## src/rtl/ramp_pattern_gen.sv

```systemverilog
// Programmable ramp generator: sawtooth up/down and triangle shapes
// between lo and hi, with wrap or saturate at the end of range.
module ramp_pattern_gen #(
   parameter int WIDTH  = 12,
   parameter int STEP_W = 8
) (
   input  logic              clk,
   input  logic              rst_n,
   input  logic              ramp_enb,
   input  logic              delta,
   input  logic              restart,
   input  logic [1:0]        mode,
   input  logic [STEP_W-1:0] step,
   input  logic [WIDTH-1:0]  lo,
   input  logic [WIDTH-1:0]  hi,
   input  logic              sat_en,
   output logic [WIDTH-1:0]  out,
   output logic              dir,
   output logic              wrap_pulse
);

   localparam logic [1:0] M_HOLD = 2'b00;
   localparam logic [1:0] M_UP   = 2'b01;
   localparam logic [1:0] M_DN   = 2'b10;
   localparam logic [1:0] M_TRI  = 2'b11;

   logic [WIDTH-1:0] out_q, out_d;
   logic             dir_q, dir_d;
   logic             pulse_q, pulse_d;

   // One extra bit keeps the carry/borrow so compares never alias.
   logic [WIDTH:0] out_x, lo_x, hi_x, step_x;
   logic [WIDTH:0] up_n, dn_n;
   logic           up_le_hi, up_ge_hi;
   logic           dn_ge_lo, dn_le_lo;
   logic           adv, cfg_err, out_rng;
   logic [WIDTH-1:0] start_v;

   assign out_x  = {1'b0, out_q};
   assign lo_x   = {1'b0, lo};
   assign hi_x   = {1'b0, hi};
   assign step_x = (WIDTH+1)'(step);

   assign up_n = out_x + step_x;
   assign dn_n = out_x - step_x;

   assign up_le_hi = up_n <= hi_x;
   assign up_ge_hi = up_n >= hi_x;
   assign dn_ge_lo = $signed(dn_n) >= $signed(lo_x);
   assign dn_le_lo = $signed(dn_n) <= $signed(lo_x);

   assign adv     = ramp_enb & delta & (mode != M_HOLD);
   assign cfg_err = lo > hi;
   assign out_rng = (out_q < lo) | (out_q > hi);
   assign start_v = (mode == M_DN) ? hi : lo;

   always_comb begin
      out_d   = out_q;
      dir_d   = dir_q;
      pulse_d = 1'b0;
      if (restart) begin
         out_d = start_v;
         dir_d = 1'b0;
      end else if (adv) begin
         if (cfg_err) begin
            out_d = lo;
            dir_d = 1'b0;
         end else if (out_rng) begin
            out_d = start_v;
            dir_d = 1'b0;
         end else if (step_x != '0) begin
            case (mode)
               M_UP: begin
                  if (up_le_hi) begin
                     out_d = up_n[WIDTH-1:0];
                  end else if (sat_en) begin
                     out_d = hi;
                  end else begin
                     out_d   = lo;
                     pulse_d = 1'b1;
                  end
               end
               M_DN: begin
                  if (dn_ge_lo) begin
                     out_d = dn_n[WIDTH-1:0];
                  end else if (sat_en) begin
                     out_d = lo;
                  end else begin
                     out_d   = hi;
                     pulse_d = 1'b1;
                  end
               end
               M_TRI: begin
                  if (!dir_q) begin
                     if (up_ge_hi) begin
                        out_d   = hi;
                        dir_d   = 1'b1;
                        pulse_d = 1'b1;
                     end else begin
                        out_d = up_n[WIDTH-1:0];
                     end
                  end else begin
                     if (dn_le_lo) begin
                        out_d   = lo;
                        dir_d   = 1'b0;
                        pulse_d = 1'b1;
                     end else begin
                        out_d = dn_n[WIDTH-1:0];
                     end
                  end
               end
               default: ;
            endcase
         end
      end
   end

   always_ff @(posedge clk or negedge rst_n) begin
      if (!rst_n) begin
         out_q   <= '0;
         dir_q   <= 1'b0;
         pulse_q <= 1'b0;
      end else begin
         out_q   <= out_d;
         dir_q   <= dir_d;
         pulse_q <= pulse_d;
      end
   end

   assign out        = out_q;
   assign dir        = dir_q;
   assign wrap_pulse = pulse_q;

endmodule

```

## config.mk

```make
export PLATFORM = ihp-sg13g2
export DESIGN_NAME = ramp_pattern_gen
export DESIGN_NICKNAME = d
export VERILOG_FILES = /design/src/rtl/ramp_pattern_gen.sv
export SDC_FILE = /design/constraint.sdc
export NUM_CORES = 1
export LEC_CHECK = 0
export ABC_AREA = 1
export BUFFER_PORTS_ARGS = -buffer_cell sg13g2_buf_4
export CELL_PAD_IN_SITES_DETAIL_PLACEMENT = 1
export CELL_PAD_IN_SITES_GLOBAL_PLACEMENT = 2
export CORE_MARGIN = 24
export CORE_UTILIZATION = 38
export CTS_BUF_LIST = sg13g2_buf_4 sg13g2_buf_8 sg13g2_buf_16
export CTS_CLUSTER_DIAMETER = 80
export DETAILED_ROUTE_END_ITERATION = 12
export PLACE_DENSITY = 0.95
export SETUP_SLACK_MARGIN = 0.15
export SLEW_MARGIN = 5
export SYNTH_ARGS = -nofsm -noshare
export SYNTH_HDL_FRONTEND = slang
export SYNTH_SLANG_ARGS = --single-unit
export TNS_END_PERCENT = 5
```

## constraint.sdc

```tcl
create_clock -name clk -period 6.5 [get_ports clk]
set_input_delay 0.975 -clock clk [delete_from_list [all_inputs] [get_ports clk]]
set_output_delay 0.975 -clock clk [all_outputs]
set_load 0.1 [all_outputs]
```

==> metrics.txt, run 1 <==
reg-to-reg slack, setup ~3.3 ns; Reg clk slew, reported paths around 0.03 ns; syn_nets ~890; HP Class flop to flop; I/O Buffers 53; Post CTS Setup Buffer Count 0; reg2reg path depth 28; CP bufs+invs 2; pin count of the biggest net entering global routing 9; TritonCTS clock tree built; Max stage delay on crit path 0.30 ns; RSZ-0062 raised after global routing no; commonest cells after routing, fill and taps aside nand2_1 (151), nor2_1 (103), inv_1 (75), o21ai_1 (72), nand3_1 (71); hold path depth 2; CTS sink cnt 14; gr usage total 9.09%; Slew headroom between 80% and 90%; HPWL reported at the end of detailed placement 22.0 mm; # Max-Cap Violations 0; Max Fclk roughly 270 MHz; placed inst area between 0.008 and 0.009 mm^2; distinct cell type count after synthesis 32; max-fanout violation count 0; Die H between 150 and 200 um; drt drc 0; CTS H-Tree Depth 1; Least-Margin Pin Slew 0.369 ns; commonest non-fill, non-tap cell in the layout nand2_1; routed wire length 25.4 mm; Antenna Violating Nets Remaining 0; Hold Fails Final Rpt 0; post-synthesis cell count between 800 and 900; core area about 0.021 mm^2; critical path type input port to flop; Area growth syn-to-layout 7.17%; Die W 194 um; clock power share 6.3%; row cnt 38; Net Sw Frac between 50% and 60%; sequential cell area fraction in the yosys report 8.44%; Worst EP required 6.51 ns; initial core utilization 38.8%; CP Launch Type input port; Slowest-stage cell, CP nand3_1; clk root buf buf_8; DR WL/cell between 20 and 30 um; routability cong. 0.492; antenna diode count 0; Crit Reg-Reg Startpoint out[0]; first-pass GRT wire length 39.3 mm; Net Sw Power 0.492 mW; average size of a mapped cell 9.62 um^2; Layout fillers between 1500 and 2000; Synth Warn # 1; NumNets Final 937; Max clock buf depth 2; combinational share of power 75.6%; # setup viols final 0; fin area 0.00871 mm^2; Tapcell Cnt 0; Final period util 57.5%; skew final roughly 0.0015 ns; top cell family by delay on the critical path simple AND/OR/NAND/NOR gates; flops & latches, synth 14; share of cells above drive strength 1 about a fifth; Mapped Area 0.00813 mm^2; initial DRC count 379; Critical Path Sink Type flop; hold worst-path end out[9]; HP Start out[9]; status completed; setup TNS 0 ns; total power 0.879 mW; CP Data Arrival Time between 3 and 4 ns; CTS Hold Bufs 0; P_int slightly below 0.4 mW; Final Max Tran Viols 0; leak pwr 696 nW; Pre-Repair DR Iteration Count 5; pwr dens 101 mW/mm^2; vias 5658; register share of total power 18.1%; full die area between 0.03 and 0.04 mm^2; Worst-Skew Late Latency 0.13 ns; tightest hold margin 0.365 ns; most used cell, CP nand2_2; crit path time final 3.74 ns; CP max FO 8; initial antenna violation count 0; cts repair resizes 0; aggregate global routing overflow 0; vias in the first global route between 5000 and 6000; Max VDD drop 0.00142 V; fin util 41.6%; Num CTS Buffers 3; R2R Path End out[1]; vias per cell approximately 6.3; # IOs 54
==> synthesized netlist by cell type <==
cell type | count | area (um^2)
xor2_1 | 4 | 58.1
nor2_2 | 28 | 305
or4_1 | 1 | 14.5
a21oi_1 | 56 | 508
buf_8 | 10 | 236
nor3_1 | 12 | 109
nor2b_1 | 14 | 127
nand2b_1 | 10 | 90.7
a22oi_1 | 16 | 174
a21o_1 | 6 | 76.2
nand2_1 | 151 | 1100
nand4_1 | 24 | 261
nand3_1 | 71 | 644
a221oi_1 | 2 | 29.0
nand3b_1 | 3 | 38.1
xnor2_1 | 14 | 203
dfrbpq_1 | 14 | 686
nand2_2 | 66 | 719
inv_4 | 2 | 21.8
buf_1 | 35 | 254
nor4_1 | 8 | 87.1
nor3_2 | 4 | 65.3
inv_2 | 3 | 21.8
and2_1 | 2 | 18.1
buf_4 | 4 | 58.1
nor2_1 | 103 | 748
a21oi_2 | 10 | 145
buf_2 | 12 | 109
inv_1 | 75 | 408
nor2b_2 | 12 | 152
o21ai_1 | 72 | 653
and2_2 | 1 | 10.9
==> worst register-to-register path: cells and delay by family, from the launching register on <==
family	cells	stage delay [ns]
buffers and inverters	3	0.52
DFF	1	0.26
AOI/OAI and AO/OA	1	0.05
and+or+nand+nor	24	2.26
==> per-stage QoR <==
step | std cells | worst slack [ns]
2_1_floorplan | 845 | 3.61
3_3_place_gp | 892 | 2.73
3_5_place_dp | 892 | 2.67
4_1_cts | 895 | 2.80
5_1_grt | 895 | 2.43
6_report | 895 | 2.76
==> how the worst max path moves through the flow <==
stage | startpoint | end | slack (ns) | cells past startpoint
after floorplan | step[1] | out[0] | 3.61 | 33
after global placement | step[1] | out[1] | 2.73 | 28
after detailed placement | step[1] | out[1] | 2.67 | 27
after CTS | step[1] | out[1] | 2.80 | 27
after global routing | step[1] | out[1] | 2.43 | 27
final | step[1] | out[1] | 2.76 | 27
==> flip-flops by register name, summed over array words and instances (netlist names) <==
signal / cells
out: 12
dir: 1
wrap_pulse: 1
==> power by group through the flow <==
stage,Combinational (mW),Clock (mW),Sequential (mW)
finish,0.665,0.0551,0.159
global route,0.734,0.0570,0.162
CTS,0.659,0.0546,0.159
detailed placement,0.655,0,0.160
global placement,0.647,0,0.160
floorplan,0.477,0,0.199
==> cell type report <==
| type | count | area, um^2 | area share [%] |
|---|---|---|---|
| clock buffers | 3 | 70.8 | 0.813 |
| repair buffers | 108 | 1170 | 13.4 |
| multi-input cells | 690 | 6330 | 72.7 |
| flip-flops and latches | 14 | 686 | 7.87 |
| inverters | 80 | 452 | 5.19 |
==> logic make-up (layout without fill, tap and decap cells) <==
logic type | Yosys count | count (layout) | share of synthesized area [%]
AOI/OAI and AO/OA | 162 | 162 | 19.5
buffers and inverters | 141 | 191 | 13.6
xor gates and xnor gates | 18 | 18 | 3.22
and+or+nand+nor | 510 | 510 | 55.2
DFF | 14 | 14 | 8.44
==> layer usage <==
metal   up-vias  global-route usage, %  routed length, um
Metal2     2655                   21.7              12400
Metal5        -                      0                  0
Metal3      137                   15.2              12100
Metal1     2866                      -                  -
Metal4        0                  0.132                920
(Power assumes the default switching activity.)
==> run 2, diff against run 1 <==
--- a/config.mk
+++ b/config.mk
@@ -10,7 +10,7 @@
 export CELL_PAD_IN_SITES_DETAIL_PLACEMENT = 1
 export CELL_PAD_IN_SITES_GLOBAL_PLACEMENT = 2
 export CORE_MARGIN = 24
-export CORE_UTILIZATION = 38
+export CORE_UTILIZATION = 35
 export CTS_BUF_LIST = sg13g2_buf_4 sg13g2_buf_8 sg13g2_buf_16
 export CTS_CLUSTER_DIAMETER = 80
 export DETAILED_ROUTE_END_ITERATION = 12
==> constraint.sdc (replaced) <==
create_clock -name clk -period 3.7 [get_ports clk]
set_input_delay 0.555 -clock clk [delete_from_list [all_inputs] [get_ports clk]]
set_output_delay 0.555 -clock clk [all_outputs]
set_load 0.1 [all_outputs]
==> run 2 against run 1 <==
Against the previous run:
- count of clock-buffer cells in the layout unchanged
- worst hold slack got worse by 0.042 ns
- final cell count is 0.11% lower
- register-to-register slack lost 2.6 ns
- combinational power rose by 74%
- flip-flop and latch count did not move
==> metrics.txt, run 2 (synthesis gave the netlist of run 1 again) <==
initial DRC count 294 (-22%); core area 0.0224 mm^2 (+7.0%); top cell family by delay on the critical path simple AND/OR/NAND/NOR gates; CP max FO 8 (unchanged); vias per cell 6.22 (-1.5%); initial core utilization 36.2% (-2.5 points); critical path type input port to flop; pin count of the biggest net entering global routing 9 (unchanged); vias in the first global route 5735 (-0.33%); Worst-Skew Late Latency 0.13 ns (about the same); Max clock buf depth 2 (unchanged); share of cells above drive strength 1 20.4% (+0.023 points); Die H 200 um (+3.2%); # IOs 54 (unchanged); routed wl Metal3 12.0 mm (-0.93%); TritonCTS clock tree built; clk root buf buf_8; Pre-Repair DR Iteration Count 4 (-1); antenna diode count 0 (unchanged); CTS H-Tree Depth 1 (unchanged); Antenna Violating Nets Remaining 0 (unchanged); setup TNS 0 ns (unchanged); CTS Hold Bufs 0 (unchanged); Critical Path Sink Type flop; DR WL/cell 27.7 um (-2.7%); Final Max Tran Viols 0 (unchanged); Max Fclk 320 MHz; Max VDD drop 0.00290 V (+100%); reg-to-reg slack, setup 0.70 ns (-2.59 ns); fin area 0.00870 mm^2 (about the same); commonest cells after routing, fill and taps aside nand2_1 (151), nor2_1 (103), inv_1 (75), o21ai_1 (72), nand3_1 (71); CP Data Arrival Time 3.14 ns (-0.61 ns); skew final 0.00176 ns (+0.000289 ns); routed wire length 24.7 mm (-2.8%); Final period util 84.5%; first-pass GRT wire length 38.3 mm (-2.6%); aggregate global routing overflow 0 (unchanged); crit path time final 3.13 ns; CP Launch Type input port; placed inst area 0.00863 mm^2 (about the same); routability cong. 0.494 (+0.28%); Slew headroom 87.9% (+2.6 points); Die W 200 um (+3.2%); initial antenna violation count 0 (unchanged); max reg flops 12 (unchanged); Tapcell Cnt 0 (unchanged); status completed; area of the multi-input gates 0.00633 mm^2 (unchanged); I/O Buffers 53 (unchanged); CTS sink cnt 14 (unchanged); # Max-Cap Violations 0 (unchanged); Storage cell area 686 um^2 (unchanged); drt drc 0 (unchanged); Worst EP required 3.71 ns (-2.80 ns); full die area 0.0402 mm^2 (+6.4%); NumNets Final 936 (-0.11%); max-fanout violation count 0 (unchanged); # setup viols final 0 (unchanged); total power 1.53 mW (+74%); RSZ-0062 raised after global routing no; gr usage total 8.19% (-0.90 points); cts repair resizes 0 (unchanged); Hold Fails Final Rpt 0 (unchanged); tightest hold margin 0.323 ns (-0.0418 ns); Least-Margin Pin Slew 0.304 ns (-0.0649 ns); CP bufs+invs 3 (+1); row cnt 39 (+2.6%); Metal4 wire len 679 um (-26%); most used cell, CP nand2_2; Reg clk slew, reported paths 0.03 ns (about the same); Post CTS Setup Buffer Count 0 (unchanged); Slowest-stage cell, CP nand3_1; HP Class flop to flop; HPWL reported at the end of detailed placement 21.5 mm (-2.4%); Layout fillers 1905 (+7.7%); vias 5565 (-1.6%); leak pwr 785 nW (+13%); pwr dens 176 mW/mm^2 (+74%); Area growth syn-to-layout 7.08% (about the same); Max stage delay on crit path 0.27 ns (-0.03 ns); Num CTS Buffers 3 (unchanged); commonest non-fill, non-tap cell in the layout nand2_1; Routed Metal2 length 12.1 mm (-2.9%)
-- run 2: cell types whose count changed in the layout (fill, tap and decap cells not counted), sizes merged --
cell	delta
buf	-1
-- run 2: path summary, 6_finish.rpt --
path	startpoint	end	cells after the start
hold reg to reg	out[9]	out[9]	2
setup reg to reg	out[0]	out[1]	28
setup / recovery	step[0]	out[1]	28
min in group asynchronous	rst_n	wrap_pulse	1
max in group asynchronous	rst_n	out[7]	2
hold / removal	out[9]	out[9]	2
-- run 2: through the flow --
step	worst slack, ns	utilization, %	std cells
global route	0.273	38.8	894
floorplan	1.13	-	845
global placement	0.592	38.5	891
CTS	0.588	38.8	894
detailed placement	0.450	38.5	891
finish	0.575	38.8	894
-- run 2: per-layer routing --
| metal | share of wire [%] | track usage [%] |
|---|---|---|
| Metal4 | 2.7 | 0.0778 |
| Metal3 | 48 | 14.2 |
| Metal2 | 49 | 19.0 |
| Metal5 | 0 | 0 |
-- run 2: worst reg2reg max path, delay by kind of cell, from the launching register on --
kind / cells / stage delay, ns
AOI/OAI and AO/OA: 1 / 0.06
and+or+nand+nor: 24 / 2.13
DFF: 1 / 0.26
buffers and inverters: 3 / 0.42
-- run 2: power breakdown --
| part | internal, mW | total [mW] | switching, mW |
|---|---|---|---|
| sequential | 0.238 | 0.274 | 0.0365 |
| clock | 0.0599 | 0.0972 | 0.0366 |
| combinational | 0.380 | 1.16 | 0.780 |
| total | 0.677 | 1.53 | 0.853 |
-- run 2: cell type report --
type	instances	area share, %
multi-input combinational	690	72.8
sequential	14	7.88
inverter	80	5.19
timing repair buffer	107	13.3
clock buffer	3	0.813
